[config.mk]
export PLATFORM = ihp-sg13g2
export DESIGN_NAME = snake_mover_flat
export DESIGN_NICKNAME = d
export VERILOG_FILES = /design/src/rtl/snake_mover_pkg.sv /design/src/rtl/snake_mover_if.sv /design/src/rtl/snake_mover_next_pos.sv /design/src/rtl/snake_mover.sv /design/src/flat_wrapper.sv
export SDC_FILE = /design/constraint.sdc
export NUM_CORES = 1
export LEC_CHECK = 0
export BUFFER_PORTS_ARGS = -buffer_cell sg13g2_buf_2
export CAP_MARGIN = 20
export CORE_ASPECT_RATIO = 2
export CORE_MARGIN = 25
export CORE_UTILIZATION = 55
export DETAILED_ROUTE_END_ITERATION = 6
export PLACE_DENSITY = 0.7
export SYNTH_ARGS = -nofsm -noshare
export SYNTH_HDL_FRONTEND = slang
export SYNTH_HIERARCHICAL = 1
export SYNTH_SLANG_ARGS = --single-unit
[constraint.sdc]
create_clock -name clock -period 3.05 [get_ports clock]
set_clock_uncertainty 0.15 [all_clocks]
set_input_delay 0.1525 -clock clock [delete_from_list [all_inputs] [get_ports clock]]
set_output_delay 0.1525 -clock clock [all_outputs]
set_load 0.03 [all_outputs]
[src/rtl/snake_mover_pkg.sv]
`default_nettype none
// +--------------------------------------------------------------------+
// | snake_mover_pkg : direction/state codes and helpers for the snake  |
// | Revision: 1.0                                                      |
// +--------------------------------------------------------------------+
package snake_mover_pkg;

  typedef enum logic [1:0] {
    DIR_UP    = 2'd0,
    DIR_RIGHT = 2'd1,
    DIR_DOWN  = 2'd2,
    DIR_LEFT  = 2'd3
  } dir_e;

  localparam logic [0:0] ST_ALIVE = 1'b0;
  localparam logic [0:0] ST_DEAD  = 1'b1;

  // Opposite directions differ only in the upper code bit.
  function automatic dir_e opposite(input dir_e d);
    return dir_e'(d ^ 2'd2);
  endfunction

endpackage
`default_nettype wire

[src/rtl/snake_mover_if.sv]
`default_nettype none
// +--------------------------------------------------------------------+
// | snake_mover_if : control, query and status bundle of the snake     |
// | Revision: 1.0                                                      |
// +--------------------------------------------------------------------+
interface snake_mover_if #(
  parameter int COORD_W = 5,
  parameter int LEN_W   = 5
);
  logic               step;
  logic [1:0]         dir_req;
  logic               dir_valid;
  logic               grow;
  logic [COORD_W-1:0] qry_x;
  logic [COORD_W-1:0] qry_y;
  logic               qry_hit;
  logic [COORD_W-1:0] head_x;
  logic [COORD_W-1:0] head_y;
  logic [LEN_W-1:0]   length;
  logic               dead;

  modport master (
    output step, dir_req, dir_valid, grow, qry_x, qry_y,
    input  qry_hit, head_x, head_y, length, dead
  );

  modport slave (
    input  step, dir_req, dir_valid, grow, qry_x, qry_y,
    output qry_hit, head_x, head_y, length, dead
  );
endinterface
`default_nettype wire

[src/rtl/snake_mover_next_pos.sv]
`default_nettype none
// +--------------------------------------------------------------------+
// | snake_mover_next_pos : one-cell stepper with wrap-around grid      |
// | Revision: 1.0                                                      |
// +--------------------------------------------------------------------+
module snake_mover_next_pos
  import snake_mover_pkg::*;
#(
  parameter int GRID_W  = 32,
  parameter int GRID_H  = 24,
  parameter int COORD_W = 5
) (
  input  wire logic [COORD_W-1:0] i_cur_x,
  input  wire logic [COORD_W-1:0] i_cur_y,
  input  wire dir_e               i_dir,
  output logic      [COORD_W-1:0] o_nxt_x,
  output logic      [COORD_W-1:0] o_nxt_y
);
  localparam logic [COORD_W-1:0] c_X_MAX = COORD_W'(GRID_W - 1);
  localparam logic [COORD_W-1:0] c_Y_MAX = COORD_W'(GRID_H - 1);

  always_comb begin
    o_nxt_x = i_cur_x;
    o_nxt_y = i_cur_y;
    case (i_dir)
      DIR_UP:    o_nxt_y = (i_cur_y == '0)      ? c_Y_MAX : i_cur_y - 1'b1;
      DIR_RIGHT: o_nxt_x = (i_cur_x == c_X_MAX) ? '0      : i_cur_x + 1'b1;
      DIR_DOWN:  o_nxt_y = (i_cur_y == c_Y_MAX) ? '0      : i_cur_y + 1'b1;
      DIR_LEFT:  o_nxt_x = (i_cur_x == '0)      ? c_X_MAX : i_cur_x - 1'b1;
      default:   ;
    endcase
  end
endmodule
`default_nettype wire

[src/rtl/snake_mover.sv]
`default_nettype none
// +--------------------------------------------------------------------+
// | snake_mover : snake head/body/length engine with death detection   |
// | Revision: 1.0                                                      |
// +--------------------------------------------------------------------+
module snake_mover
  import snake_mover_pkg::*;
#(
  parameter int GRID_W  = 32,
  parameter int GRID_H  = 24,
  parameter int COORD_W = 5,
  parameter int MAX_LEN = 16,
  parameter int LEN_W   = 5,
  parameter int START_X = 16,
  parameter int START_Y = 12
) (
  input wire logic     clock,
  input wire logic     reset,
  snake_mover_if.slave bus
);
  localparam logic [LEN_W-1:0]   c_MAX_LEN = LEN_W'(MAX_LEN);
  localparam logic [COORD_W-1:0] c_START_X = COORD_W'(START_X);
  localparam logic [COORD_W-1:0] c_START_Y = COORD_W'(START_Y);

  logic [COORD_W-1:0] r_ex [MAX_LEN];
  logic [COORD_W-1:0] r_ey [MAX_LEN];
  logic [LEN_W-1:0]   r_len;
  dir_e               r_cur_dir;
  dir_e               r_next_dir;
  logic               r_pend_grow;
  logic [0:0]         r_state;
  logic [0:0]         w_state_nxt;
  logic               w_alive;

  logic               w_dir_ok;
  dir_e               w_dir;
  logic               w_growing;
  logic [LEN_W-1:0]   w_chk_len;
  logic [COORD_W-1:0] w_nxt_x;
  logic [COORD_W-1:0] w_nxt_y;
  logic [MAX_LEN-1:0] w_body_hit;
  logic [MAX_LEN-1:0] w_qry_vec;
  logic               w_collide;

  // Reversal is judged against the direction actually travelled, not the pending one.
  assign w_dir_ok  = bus.dir_valid && (bus.dir_req != opposite(r_cur_dir));
  assign w_dir     = w_dir_ok ? dir_e'(bus.dir_req) : r_next_dir;
  assign w_growing = (r_pend_grow || bus.grow) && (r_len < c_MAX_LEN);
  assign w_chk_len = w_growing ? r_len : r_len - 1'b1;

  snake_mover_next_pos #(
    .GRID_W  (GRID_W),
    .GRID_H  (GRID_H),
    .COORD_W (COORD_W)
  ) u_next_pos (
    .i_cur_x (r_ex[0]),
    .i_cur_y (r_ey[0]),
    .i_dir   (w_dir),
    .o_nxt_x (w_nxt_x),
    .o_nxt_y (w_nxt_y)
  );

  for (genvar i = 0; i < MAX_LEN; i++) begin : g_cmp
    assign w_body_hit[i] = (LEN_W'(i) < w_chk_len) &&
                           (r_ex[i] == w_nxt_x) && (r_ey[i] == w_nxt_y);
    assign w_qry_vec[i]  = (LEN_W'(i) < r_len) &&
                           (r_ex[i] == bus.qry_x) && (r_ey[i] == bus.qry_y);
  end

  assign w_collide   = |w_body_hit;
  assign bus.qry_hit = |w_qry_vec;
  assign bus.head_x  = r_ex[0];
  assign bus.head_y  = r_ey[0];
  assign bus.length  = r_len;

  always_ff @(posedge clock) begin
    if (reset) r_state <= ST_ALIVE;
    else       r_state <= w_state_nxt;
  end

  always_comb begin
    w_state_nxt = r_state;
    case (r_state)
      ST_ALIVE: if (bus.step && w_collide) w_state_nxt = ST_DEAD;
      ST_DEAD:  w_state_nxt = ST_DEAD;
    endcase
  end

  always_comb begin
    w_alive  = (r_state == ST_ALIVE);
    bus.dead = (r_state == ST_DEAD);
  end

  always_ff @(posedge clock) begin
    if (reset) begin
      for (int i = 0; i < MAX_LEN; i++) begin
        r_ex[i] <= c_START_X;
        r_ey[i] <= c_START_Y;
      end
      r_len       <= LEN_W'(1);
      r_cur_dir   <= DIR_RIGHT;
      r_next_dir  <= DIR_RIGHT;
      r_pend_grow <= 1'b0;
    end else if (w_alive) begin
      if (bus.step) begin
        if (!w_collide) begin
          for (int i = MAX_LEN - 1; i > 0; i--) begin
            r_ex[i] <= r_ex[i-1];
            r_ey[i] <= r_ey[i-1];
          end
          r_ex[0]     <= w_nxt_x;
          r_ey[0]     <= w_nxt_y;
          r_len       <= r_len + {{(LEN_W-1){1'b0}}, w_growing};
          r_cur_dir   <= w_dir;
          r_next_dir  <= w_dir;
          r_pend_grow <= 1'b0;
        end
      end else begin
        r_next_dir <= w_dir;
        if (bus.grow) r_pend_grow <= 1'b1;
      end
    end
  end
endmodule
`default_nettype wire
[src/flat_wrapper.sv]
// flat-port wrapper written by rule: the top's interface ports become plain ports
module snake_mover_flat import snake_mover_pkg::*;
#(
  parameter int GRID_W  = 32,
  parameter int GRID_H  = 24,
  parameter int COORD_W = 5,
  parameter int MAX_LEN = 16,
  parameter int LEN_W   = 5,
  parameter int START_X = 16,
  parameter int START_Y = 12
)
  (clock, reset, bus_step, bus_dir_req, bus_dir_valid, bus_grow, bus_qry_x, bus_qry_y, bus_qry_hit, bus_head_x, bus_head_y, bus_length, bus_dead);
  snake_mover_if #(.COORD_W(COORD_W), .LEN_W(LEN_W)) bus_i ();
  input wire logic clock;
  input wire logic reset;
  input wire logic [$bits(bus_i.step)-1:0] bus_step;
  input wire logic [$bits(bus_i.dir_req)-1:0] bus_dir_req;
  input wire logic [$bits(bus_i.dir_valid)-1:0] bus_dir_valid;
  input wire logic [$bits(bus_i.grow)-1:0] bus_grow;
  input wire logic [$bits(bus_i.qry_x)-1:0] bus_qry_x;
  input wire logic [$bits(bus_i.qry_y)-1:0] bus_qry_y;
  output wire logic [$bits(bus_i.qry_hit)-1:0] bus_qry_hit;
  output wire logic [$bits(bus_i.head_x)-1:0] bus_head_x;
  output wire logic [$bits(bus_i.head_y)-1:0] bus_head_y;
  output wire logic [$bits(bus_i.length)-1:0] bus_length;
  output wire logic [$bits(bus_i.dead)-1:0] bus_dead;
  assign bus_i.step = bus_step;
  assign bus_i.dir_req = bus_dir_req;
  assign bus_i.dir_valid = bus_dir_valid;
  assign bus_i.grow = bus_grow;
  assign bus_i.qry_x = bus_qry_x;
  assign bus_i.qry_y = bus_qry_y;
  assign bus_qry_hit = bus_i.qry_hit;
  assign bus_head_x = bus_i.head_x;
  assign bus_head_y = bus_i.head_y;
  assign bus_length = bus_i.length;
  assign bus_dead = bus_i.dead;
  snake_mover #(.GRID_W(GRID_W), .GRID_H(GRID_H), .COORD_W(COORD_W), .MAX_LEN(MAX_LEN), .LEN_W(LEN_W), .START_X(START_X), .START_Y(START_Y)) u_core (.clock(clock), .reset(reset), .bus(bus_i));
endmodule
; After elaboration in Yosys (flattened, before gate mapping)
; Memory sizes are Yosys's and may differ from the RTL's.
; Cells that the tools add are included.
[word_totals]
inputBits = 17
ramBits = 160
elab_cells = 283
output_inout_bits = 17
mem_count = 2
register_bits = 11
[mem_list]
columns = memory, depth, word_bits, rd, rd_ports_with_merged_regs, write_ports, line_no
row1 = u_core.r_ex, 16, 5, 16, 0, 16, snake_mover.sv:25  ; logic [COORD_W-1:0] r_ex [MAX_LEN];
row2 = u_core.r_ey, 16, 5, 16, 0, 16, snake_mover.sv:26  ; logic [COORD_W-1:0] r_ey [MAX_LEN];
[classes]
reduce_logical = 77
bitwise_logic = 35
n_eq_ne = 71
muxes = 54
magnitude_cmp = 33
n_addsub = 6
[op_table]
columns = cell, n
row1 = $eq A5 B5 Y1, 64
row2 = $mux W5, 37
row3 = $lt A4 B5 Y1 const A, 16
row4 = $logic_and A1 B1 Y1, 67
row5 = $lt A3 B5 Y1 const A, 8
row6 = $or A1 B1 Y1, 32
row7 = $reduce_or A16 Y1, 2
row8 = $lt A1 B5 Y1 const A, 4
row9 = $lt A2 B5 Y1 const A, 4
row10 = $pmux W5 S2, 2
row11 = $sub A5 B1 Y5 const B, 3
row12 = $mux W1, 11
row13 = $add A5 B1 Y5 const B, 2
row14 = $eq A5 B5 Y1 const B, 2
row15 = $logic_not A5 Y1, 2
row16 = $mux W2, 3
row17 = $reduce_and A3 Y1, 2
row18 = $add A5 B1 Y5, 1
row19 = $lt A5 B5 Y1 const B, 1
row20 = $eq A2 B2 Y1 const B, 2
row21 = $not A1 Y1, 3
row22 = $eq A2 B1 Y1 const B, 1
row23 = $logic_not A2 Y1, 1
row24 = $ne A2 B2 Y1, 1
row25 = other kinds (5), 5

; Longest topological paths before layout
; Gate-level depths: netlist (run 1).
[depth]
ltp_word = 16
mapped_depth = 22
depth_no_buf = 16

; Hierarchy
; The synthesis (run 1) kept the hierarchy.
[modules_own_cells]
columns = mod, instances, area_per_inst_um2, seq_area_each_um2, cells_each
row1 = snake_mover, 1, 22596.2, 8377.1, 1377
row2 = snake_mover_next_pos, 1, 482.6, 0.0, 44

; Least setup slack after synthesis (run 1)
; No wires, ideal clock.
[synth_timing]
path_type = reg2reg
startpoint = reg u_core.r_cur_dir[0]
endpoint = mem u_core.r_ex[0][0]
setup_ns = 0.126
stages_incl_launch_ff = 22
setup_slack_ns = 0.494
path_buffers = 5
period_less_slack_ns = 2.556
required_time_ns = 2.774
t_arrival_ns = 2.280
path_cell_list = dfrbpq_1 > xnor2_1 > nand2b_1 > a22oi_1 > nor2_1 > buf_8 > inv_2 > nor4_2 > o21ai_1 > xnor2_1 > buf_8 > xnor2_1 > nand4_1 > nor4_2 > a22oi_1 > a221oi_1 > or4_1 > buf_8 > buf_16 > buf_16 > o21ai_1 > a21oi_1
[synth_lines]
columns = item, line_no
row1 = from (decl), snake_mover.sv:28  ; dir_e r_cur_dir;
row2 = from (signal assigned), snake_mover.sv:114  ; r_cur_dir <= w_dir;
row3 = to (decl), snake_mover.sv:25

==> out/qor.csv, run 1 <==
stage;metric;value;unit
pwr;Pwr Total;14.3;mW
clock_network;H-tree depth;5;
layout;Fill cells;1699;
hold_path;Hold EP;u_core/r_cur_dir[1];
critical_path;CP startpoint kind;flip-flop;
timing;final setup vio count;169;
yosys;cell count after synthesis;1421;
global_routing;antenna violations before repair;0;
pwr;Static Leak;982;nW
yosys;Synth top cells by count;nand3_1 (227), xor2_1 (175), o21ai_1 (173);
layout;Antenna Cells;0;
critical_path;Max stage delay on crit path;220;ps
timing;Fmax achieved;305;MHz
timing;slew margin rel.;85.5;%
yosys;ys flop type;dfrbpq_1;
layout;share of layout cells above drive strength 1;16.2;%
layout;final core occ;73.5;%
floorplanning;die width;195;um
timing;max-fanout violation count;1;
global_routing;vias in the first global route;11600;
route;vias per cell;7.04;
hold_path;critical hold path startpoint;u_core/r_cur_dir[1];
hold_path;Hold Path Cell Cnt;2;
clock_network;clock sinks;171;
yosys;Avg Inst Size Synth;16.2;um2
yosys;leading area contributor after synthesis;dfrbpq_1;
critical_path;R2R Path Start;u_core/r_cur_dir[0];
clock_network;CTS Buffer Depth;3;
route;DRT Pass-1 Iters;7;
critical_path;setup slack, reg-to-reg;-230;ps
route;DRT iter0 DRCs;1309;
placement;placed cell area;25300;um2
timing;max-slew violations;0;
placement;Detail Placement HPWL;46600;um
yosys;Yosys reg bits;171;
route;top routing layer used;Metal5;
timing;Setup WS post-layout;-226;ps
status;outcome;finished, violations left;
yosys;Post-Syn Area;23100;um2
floorplanning;die height;340;um
global_routing;largest net degree at the start of global routing;17;
timing;final worst path period need;3280;ps
critical_path;CP dominant cell by count;buf_16;
timing;Final Cycle Share;107;%
critical_path;worst path required time;3050;ps
status;failing checks;max-fanout violations, negative setup slack;
yosys;Synth cell types;36;
critical_path;CP max FO;8;
yosys;cell with the most instances after synthesis;nand3_1;
critical_path;CP top delay family;simple AND/OR/NAND/NOR gates;
timing;Least-Margin Pin Slew;363;ps
pwr;Worst VDD drop;17.7;mV
clock_network;clock slew at reported path FFs;20;ps
route;Routed Metal2 length;33300;um
timing;setup TNS;-15870;ps
timing;Hold Slack;182;ps
pwr;cell area power density;472;nW/um2
layout;fin nets;1877;
placement;GPL Wtd Cong;0.545;
floorplanning;Tapcell Cnt;0;
clock_network;CTS Buf Count;49;
yosys;sequential share of the synthesized area;36.3;%
clock_network;root buffer cell;buf_16;
floorplanning;total core area;41400;um2
critical_path;Max stage delay cell, worst path;nor4_2;
route;drt total wl;64600;um
critical_path;critical path class;flip-flop to flip-flop;
route;# DRC;0;
global_routing;first-pass GRT wire length;90500;um
layout;P&R area growth vs syn;31.8;%
yosys;yosys warns;5;
route;routed wl Metal4;10000;um
global_routing;gr usage total;12.2;%
yosys;post-synth top area share;36.3;%
floorplanning;FP Rows;76;
critical_path;worst reg2reg endpoint;u_core/r_ex[0][42];
global_routing;total grt overflow;0;
yosys;Area contributors post-synth;dfrbpq_1 (36%), xor2_1 (11%), xnor2_1 (10%), nand3_1 (8.9%), o21ai_1 (6.8%);
route;antenna-violating nets left;0;
run;Max-cap violations;0;
critical_path;worst path bufs/invs;10;
critical_path;CP Capture Type;flip-flop;
critical_path;Crit path arrival time;3270;ps
route;WL Metal3;21300;um
timing;Hold Fails Final Rpt;0;
layout;cell area after layout;30400;um2
floorplanning;IO Count;34;
clock_network;Clock Latency Late Sink;300;ps
clock_network;CTS tree;built;
placement;Port-buffer cells;33;
hold_path;worst min path class;flip-flop to flip-flop;
floorplanning;die area;66200;um2
route;Via Count;13100;
critical_path;Reg2Reg Depth;25;
route;WL per Instance;34.6;um
timing;RSZ-0062 raised after global routing;yes;
floorplanning;Initial Utilization;55.8;%
-- area by class of cell --
type	instances	area, um2	area share, %
clock buffer	49	2220	7.31
clock inverter	11	59.9	0.197
inverter	6	34.5	0.113
multi-input combinational	1084	12200	40.1
sequential	171	8380	27.5
tie	171	1240	4.08
timing repair buffer	377	6290	20.7
-- metrics by stage --
step | cells | worst slack (ps)
2_1_floorplan | 1591 | 494
3_3_place_gp | 1741 | -274
3_5_place_dp | 1742 | -389
4_1_cts | 1825 | -49.0
5_1_grt | 1869 | -380
6_report | 1869 | -226
-- state kept, by name, indices dropped and copies added (netlist names) --
name	flops
u_core/r_ey	80
u_core/r_cur_dir	2
u_core/r_next_dir	2
u_core/r_pend_grow	1
u_core/bus.dead	1
u_core/r_ex	80
u_core/bus.length	5
-- kinds of logic (layout without fill, tap and decap cells) --
family                 Yosys count  count (layout)  share of synthesized area [%]
AND/OR/NAND/NOR                423             423                           17.8
XOR/XNOR                       334             334                           21.0
AO/OA/AOI/OAI                  321             321                           12.9
flip-flops                     171             171                           36.3
buffers and inverters          165             443                           11.5
multiplexers                     6               6                          0.472
other                            1             171                         0.0314
-- cell usage in the layout, fill, tap and decap left out, drive strengths merged, types with 3 or more instances in the layout --
| master | netlist | routed |
|---|---|---|
| nor3 | 20 | 20 |
| a221oi | 4 | 4 |
| inv | 6 | 17 |
| xnor2 | 159 | 159 |
| nor2b | 9 | 9 |
| or2 | 9 | 9 |
| dfrbpq | 171 | 171 |
| xor2 | 175 | 175 |
| and2 | 9 | 9 |
| nand4 | 44 | 44 |
| tiehi | 1 | 171 |
| mux2 | 6 | 6 |
| nand3 | 227 | 227 |
| dlygate4sd3 | 0 | 3 |
| or3 | 4 | 4 |
| nor2 | 20 | 20 |
| buf | 159 | 423 |
| nand2b | 3 | 3 |
| a21oi | 129 | 129 |
| a22oi | 12 | 12 |
| nor4 | 53 | 53 |
| o21ai | 173 | 173 |
| and4 | 3 | 3 |
| or4 | 3 | 3 |
| a21o | 3 | 3 |
| nand2 | 17 | 17 |
-- what timing repair did --
| action | CTS | global route |
|---|---|---|
| resized for setup | 55 | 157 |
| hold buffers | 3 | 0 |
| pin swaps | 118 | 128 |
| setup buffers | 20 | 47 |
| hold endpoints to repair | 8 | 0 |
| endpoints found under the setup margin | 171 | 171 |
-- routing by layer --
| layer | global-route usage [%] | up-vias |
|---|---|---|
| Metal2 | 34.0 | 6168 |
| Metal4 | 3.26 | 19 |
| Metal1 | - | 5877 |
| Metal3 | 14.0 | 1085 |
| Metal5 | 0 | - |
-- worst max path at each step --
| stage | end | slack, ps | cells after the start | from |
|---|---|---|---|---|
| final | u_core/r_ex[0][42] | -230 | 25 | u_core/r_cur_dir[0] |
| after global routing | u_core/r_ex[0][42] | -380 | 23 | u_core/r_cur_dir[0] |
| after floorplan | u_core/r_ex[0][0] | 490 | 21 | u_core/r_cur_dir[0] |
| after CTS | u_core/r_ey[1][5] | -50 | 24 | u_core/r_cur_dir[0] |
| after global placement | u_core/r_ey[2][16] | -270 | 23 | bus_dir_req[0] |
| after detailed placement | u_core/r_ey[3][7] | -390 | 24 | bus_dir_req[0] |
-- worst register-to-register path, delay by kind of cell (launching register included) --
kind            cells  stage delay (ps)
compound gates      5              550
xor+xnor            2              200
buf+inv            10              970
flops               1              180
simple gates        8             1090
-- power by group --
| part | internal [mW] | switching [mW] |
|---|---|---|
| clock | 2.34 | 0.915 |
| sequential | 3.49 | 0.410 |
| combinational | 3.94 | 3.25 |
(Power assumes the default switching activity.)
==> run 2: changes to the inputs <==
clock period = 4.2 ns   (was 3.05 ns; I/O delays follow)
==> out/qor.csv, run 2 (synthesized netlist as in run 1, its figures left out) <==
stage;metric;value;unit;change
placement;Detail Placement HPWL;46200;um;-0.83%
route;WL per Instance;33.2;um;-3.9%
clock_network;root buffer cell;buf_16;;
timing;Setup WS post-layout;256;ps;+482 ps
route;DRT iter0 DRCs;1429;;+9.2%
route;antenna-violating nets left;0;;unchanged
critical_path;CP max FO;8;;unchanged
layout;Antenna Cells;0;;unchanged
clock_network;CTS Buf Count;49;;unchanged
timing;Final Cycle Share;93.9;%;-14 points
critical_path;cells along the critical path;xnor2_1 -> or2_1 -> a21oi_1 -> buf_2 -> buf_2 -> xor2_1 -> buf_2 -> xnor2_1 -> nand4_1 -> nor4_1 -> a221oi_1 -> and3_1 -> nand3_1 -> buf_2 -> buf_4 -> buf_1 -> o21ai_1 -> a21oi_1;;
floorplanning;Tapcell Cnt;0;;unchanged
critical_path;CP dominant cell by count;buf_2;;
layout;cell area after layout;26300;um2;-14%
critical_path;critical path class;flip-flop to flip-flop;;
floorplanning;total core area;41400;um2;unchanged
route;vias per cell;6.99;;-0.71%
floorplanning;Initial Utilization;55.8;%;unchanged
placement;Setup WS pre-CTS;228;ps;+617 ps
critical_path;CP startpoint kind;flip-flop;;
layout;most frequent cells in the layout;nand3_1 (227), xor2_1 (175), buf_1 (173), o21ai_1 (173);;
clock_network;CTS Buffer Depth;3;;unchanged
global_routing;largest net degree at the start of global routing;17;;unchanged
global_routing;gr usage total;11.5;%;-0.67 points
floorplanning;die width;195;um;unchanged
layout;fin nets;1766;;-5.9%
pwr;Static Leak;1100;nW;+12%
critical_path;Max stage delay on crit path;530;ps;+310 ps
route;DRT Pass-1 Iters;5;;-2
floorplanning;IO Count;34;;unchanged
clock_network;post-CTS sizing;0;;-100%
layout;P&R area growth vs syn;13.7;%;
global_routing;antenna violations before repair;0;;unchanged
status;failing checks;max-fanout violations;;
timing;RSZ-0062 raised after global routing;no;;
global_routing;vias in the first global route;10900;;-5.9%
run;Max-cap violations;0;;unchanged
floorplanning;die height;340;um;unchanged
placement;Port-buffer cells;33;;unchanged
clock_network;Clock Latency Late Sink;310;ps;about the same
status;outcome;finished, violations left;;
layout;Post-Layout Cell Count;1758;;-5.9%
timing;final setup vio count;0;;-100%
timing;Least-Margin Pin Slew;644;ps;+282 ps
critical_path;Max stage delay cell, worst path;xor2_1;;
critical_path;Crit path arrival time;3950;ps;+680 ps
clock_network;clock slew at reported path FFs;20;ps;about the same
clock_network;clock sinks;171;;unchanged
timing;final worst path period need;3940;ps;+668 ps
placement;GPL Wtd Cong;0.544;;-0.15%
layout;Fill cells;2145;;+26%
route;Via Count;12300;;-6.6%
placement;placed instance count;1695;;-2.7%
timing;Hold Fails Final Rpt;0;;unchanged
global_routing;first-pass GRT wire length;85200;um;-5.8%
pwr;Pwr Total;8.43;mW;-41%
timing;slew margin rel.;74.3;%;-11 points
critical_path;CP Capture Type;flip-flop;;
global_routing;total grt overflow;0;;unchanged
pwr;Worst VDD drop;5.91;mV;-67%
timing;max-fanout violation count;1;;unchanged
timing;max-slew violations;0;;unchanged
pwr;cell area power density;321;nW/um2;-32%
clock_network;H-tree depth;5;;unchanged
critical_path;worst path required time;4200;ps;+1150 ps
route;# DRC;0;;unchanged
layout;most common cell after layout, fill and taps aside;nand3_1;;
timing;setup TNS;0;ps;+15870 ps
clock_network;CTS tree;built;;
floorplanning;die area;66200;um2;unchanged
layout;share of layout cells above drive strength 1;8.87;%;-7.3 points
floorplanning;FP Rows;76;;unchanged
hold_path;worst min path class;input port to flip-flop;;
timing;Fmax achieved;254;MHz;-17%
placement;placed cell area;23900;um2;-5.2%
route;drt total wl;58400;um;-9.6%
[run 2: cell types whose count changed in the layout (fill, tap and decap cells not counted), sizes merged]
cell         before  now
dlygate4sd3       3    1
buf             423  314
[run 2: what timing repair did]
action                                 CTS  global route
hold buffers                             1             0
setup buffers                            0             2
endpoints found under the hold margin    2             0
setup endpoints to repair                0            18
[run 2: cell type report]
cell class | count | area (um2) | area share (%)
clock buffers | 49 | 2220 | 8.47
clock inverters | 11 | 59.9 | 0.228
inverters | 6 | 34.5 | 0.131
multi-input cells | 1084 | 12000 | 45.8
flip-flops and latches | 171 | 8380 | 31.9
tie cells | 171 | 1240 | 4.73
repair buffers | 266 | 2290 | 8.71
[run 2: worst max-delay path: cells and delay by family, from the launching register on]
family                 cells  cell delay (ps)
AO/OA/AOI/OAI              4              680
AND/OR/NAND/NOR            5              820
buffers and inverters      6             1160
flip-flops                 1              200
XOR/XNOR                   3              790
[run 2: metal layers]
metal	up-vias	wire length (um)	global-route usage (%)
Metal5	-	108	0
Metal4	21	8540	2.29
Metal3	908	19500	13.2
Metal2	5706	30300	33.1
Metal1	5645	-	-
[run 2: final timing paths]
kind	from	endpoint	slack, ps	depth (start not counted)
setup / recovery	u_core/r_cur_dir[1]	u_core/r_pend_grow	260	18
hold / removal	bus_grow	u_core/r_pend_grow	40	3
setup reg to reg	u_core/r_cur_dir[1]	u_core/r_pend_grow	260	18
hold reg to reg	u_core/r_ey[0][0]	u_core/r_ey[0][5]	200	2
[run 2: stage by stage]
step	util [%]	hold WS [ps]
after detailed placement	57.9	189
after global placement	57.9	184
after floorplan	-	157
after global routing	63.5	19.2
after CTS	63.4	15.1
final	63.5	39.6
[run 2: report_power, final]
group | total, mW | switching (mW) | internal, mW
Sequential | 2.83 | 0.292 | 2.54
Combinational | 3.26 | 1.95 | 1.31
Clock | 2.35 | 0.653 | 1.70
Total | 8.43 | 2.89 | 5.54
==> run 3: changes to the inputs <==
PLACE_DENSITY = 0.69   (was 0.7)
SYNTH_HIERARCHICAL = not set   (was 1)
==> out/qor.csv, run 3 <==
stage;metric;value;unit;change
timing;final setup vio count;0;;unchanged
clock_network;H-tree depth;5;;unchanged
layout;Fill cells;2599;;+21%
critical_path;CP startpoint kind;flip-flop;;
hold_path;worst min path class;input port to flip-flop;;
route;Routed Metal2 length;32400;um;+7.0%
placement;placed instance count;1901;;+12%
status;failing checks;max-fanout violations;;
floorplanning;Tapcell Cnt;0;;unchanged
timing;setup TNS;0;ps;unchanged
yosys;yosys warns;1;;-4
placement;Port-buffer cells;33;;unchanged
pwr;Static Leak;1350;nW;+23%
placement;GPL Wtd Cong;0.625;;+15%
run;Max-cap violations;0;;unchanged
timing;Fmax achieved;249;MHz;-1.7%
yosys;sequential share of the synthesized area;31.6;%;-4.7 points
critical_path;Crit path arrival time;4040;ps;+90 ps
pwr;Worst VDD drop;5.07;mV;-14%
clock_network;CTS tree;built;;
yosys;Avg Inst Size Synth;14.4;um2;-11%
global_routing;gr usage total;12.2;%;+0.66 points
yosys;ys flop type;dfrbpq_1;;
floorplanning;IO Count;34;;unchanged
global_routing;first-pass GRT wire length;98600;um;+16%
status;outcome;finished, violations left;;
floorplanning;Initial Utilization;56.1;%;+0.27 points
critical_path;worst path required time;4220;ps;+20 ps
critical_path;CP Capture Type;flip-flop;;
clock_network;root buffer cell;buf_16;;
yosys;leading area contributor after synthesis;dfrbpq_1;;
pwr;Pint;4.81;mW;-13%
timing;Hold Slack;66.7;ps;+27.1 ps
global_routing;antenna violations before repair;0;;unchanged
route;DRT iter0 DRCs;1381;;-3.4%
timing;Final Cycle Share;95.5;%;+1.6 points
critical_path;setup slack, reg-to-reg;190;ps;-70 ps
critical_path;CP max FO;8;;unchanged
route;drt total wl;68500;um;+17%
floorplanning;die height;361;um;+6.2%
placement;Setup WS pre-CTS;-129;ps;-357 ps
yosys;Synth cell types;38;;+5.6%
clock_network;clock sinks;171;;unchanged
route;vias per cell;6.87;;-1.7%
pwr;cell area power density;248;nW/um2;-23%
critical_path;critical path class;flip-flop to flip-flop;;
layout;Antenna Cells;0;;unchanged
timing;Hold Fails Final Rpt;0;;unchanged
yosys;post-synth top area share;31.6;%;-4.7 points
layout;most frequent cells in the layout;nand2_1 (228), xnor2_1 (197), dfrbpq_1 (171), tiehi (171), buf_1 (167);;
global_routing;largest net degree at the start of global routing;17;;unchanged
route;routed wl Metal4;12300;um;+44%
layout;P&R area growth vs syn;6.05;%;
clock_network;Clock Latency Late Sink;310;ps;about the same
critical_path;Max stage delay on crit path;820;ps;+290 ps
clock_network;CTS Buffer Depth;3;;unchanged
yosys;Area contributors post-synth;dfrbpq_1 (32%), xnor2_1 (11%), xor2_1 (6.8%), buf_1 (6.2%), nand2_1 (6.2%);;
floorplanning;total core area;47300;um2;+14%
global_routing;vias in the first global route;12500;;+14%
timing;Least-Margin Pin Slew;1070;ps;+426 ps
pwr;Pwr Total;6.97;mW;-17%
pwr;switch share;30.9;%;-3.4 points
clock_network;clock slew at reported path FFs;20;ps;about the same
layout;Post-Layout Cell Count;1974;;+12%
floorplanning;die width;205;um;+5.4%
pwr;Clock power frac;33.8;%;+5.9 points
timing;max-slew violations;0;;unchanged
yosys;Yosys reg bits;171;;unchanged
timing;Setup WS post-layout;189;ps;-66.6 ps
timing;final worst path period need;4010;ps;+66.6 ps
global_routing;total grt overflow;0;;unchanged
pwr;Logic pwr share;29.5;%;-9.1 points
critical_path;Max stage delay cell, worst path;nor3_1;;
timing;RSZ-0062 raised after global routing;no;;
route;DRT Pass-1 Iters;5;;unchanged
layout;most common cell after layout, fill and taps aside;nand2_1;;
yosys;cell count after synthesis;1842;;+30%
route;WL Metal3;23600;um;+21%
route;WL per Instance;34.7;um;+4.5%
pwr;NetSw;2.15;mW;-26%
layout;fin nets;1982;;+12%
critical_path;cells along the critical path;xnor2_1 -> a22oi_1 -> a22oi_1 -> nor2_1 -> nor3_1 -> buf_1 -> xnor2_1 -> nor4_1 -> a221oi_1 -> and4_1 -> and4_2 -> buf_2 -> buf_1 -> mux2_1 -> nor2_1;;
pwr;Reg power frac;36.7;%;+3.2 points
placement;Detail Placement HPWL;55100;um;+19%
floorplanning;die area;74000;um2;+12%
layout;share of layout cells above drive strength 1;12.3;%;+3.4 points
yosys;Post-Syn Area;26500;um2;+15%
yosys;Synth top cells by count;buf_1 (228), nand2_1 (228), xnor2_1 (197);;
floorplanning;FP Rows;81;;+6.6%
timing;slew margin rel.;57.3;%;-17 points
clock_network;CTS Buf Count;49;;unchanged
route;Via Count;13600;;+10%
route;# DRC;0;;unchanged
route;antenna-violating nets left;0;;unchanged
timing;max-fanout violation count;1;;unchanged
==> run 3: worst max-delay path: cells and delay by family, from the launching register on <==
family                 cells  cell delay (ps)
flip-flops                 1              250
AO/OA/AOI/OAI              3              640
XOR/XNOR                   2              330
AND/OR/NAND/NOR            6             1590
buffers and inverters      3              710
multiplexers               1              210
==> run 3: logic make-up after synthesis <==
family	after synthesis	share of synthesized area (%)
AND/OR/NAND/NOR	708	24.4
buffers and inverters	344	14.4
XOR/XNOR	321	17.6
AO/OA/AOI/OAI	281	10.9
flip-flops	171	31.6
multiplexers	16	1.17
other	1	0.0274
==> run 3: stage by stage <==
stage          utilization (%)  cell area, um2
2_1_floorplan                -           27800
3_3_place_gp              54.4           25700
3_5_place_dp              54.4           25700
4_1_cts                   59.3           28100
5_1_grt                   59.4           28100
6_report                  59.4           28100
==> run 3: power by group through the flow <==
stage	combinational [mW]	sequential, mW	clock (mW)
final	2.06	2.56	2.35
after global routing	2.21	2.57	2.44
after detailed placement	1.98	2.57	0
after global placement	1.96	2.57	0
after CTS	2.00	2.55	2.36
after floorplan	1.93	2.40	0
==> run 3: per-layer routing <==
layer / up-vias / GRT usage (%) / part of all wire (%)
Metal1: 6220 / - / -
Metal2: 6214 / 31.8 / 47
Metal4: 33 / 4.26 / 18
Metal5: - / 0 / 0.33
Metal3: 1089 / 14.8 / 34
==> run 3: area by class of cell <==
cell class,instances,area [um2],area share [%]
clock buffer,49,2220,7.90
clock inverter,11,59.9,0.213
inverter,23,125,0.445
multi-input combinational,1326,14300,51.0
sequential,171,8380,29.8
tie,171,1240,4.41
timing repair buffer,223,1770,6.29
==> run 3: path summary, 6_finish.rpt <==
kind	from	end	cells after the start
worst max-delay path	u_core.r_cur_dir[0]	u_core.r_ey[0][4]	15
worst min-delay path	bus_step	u_core.r_next_dir[0]	3
worst max register to register	u_core.r_cur_dir[0]	u_core.r_ey[0][4]	15
worst min register to register	u_core.r_ex[0][13]	u_core.r_ex[0][18]	2
==> run 3: repair_timing <==
item	4_1_cts	5_1_grt
hold endpoints to repair	10	0
setup buffers	3	8
gates resized for setup	1	1
hold buffers	2	0
pin swaps	1	4
endpoints found under the setup margin	75	161
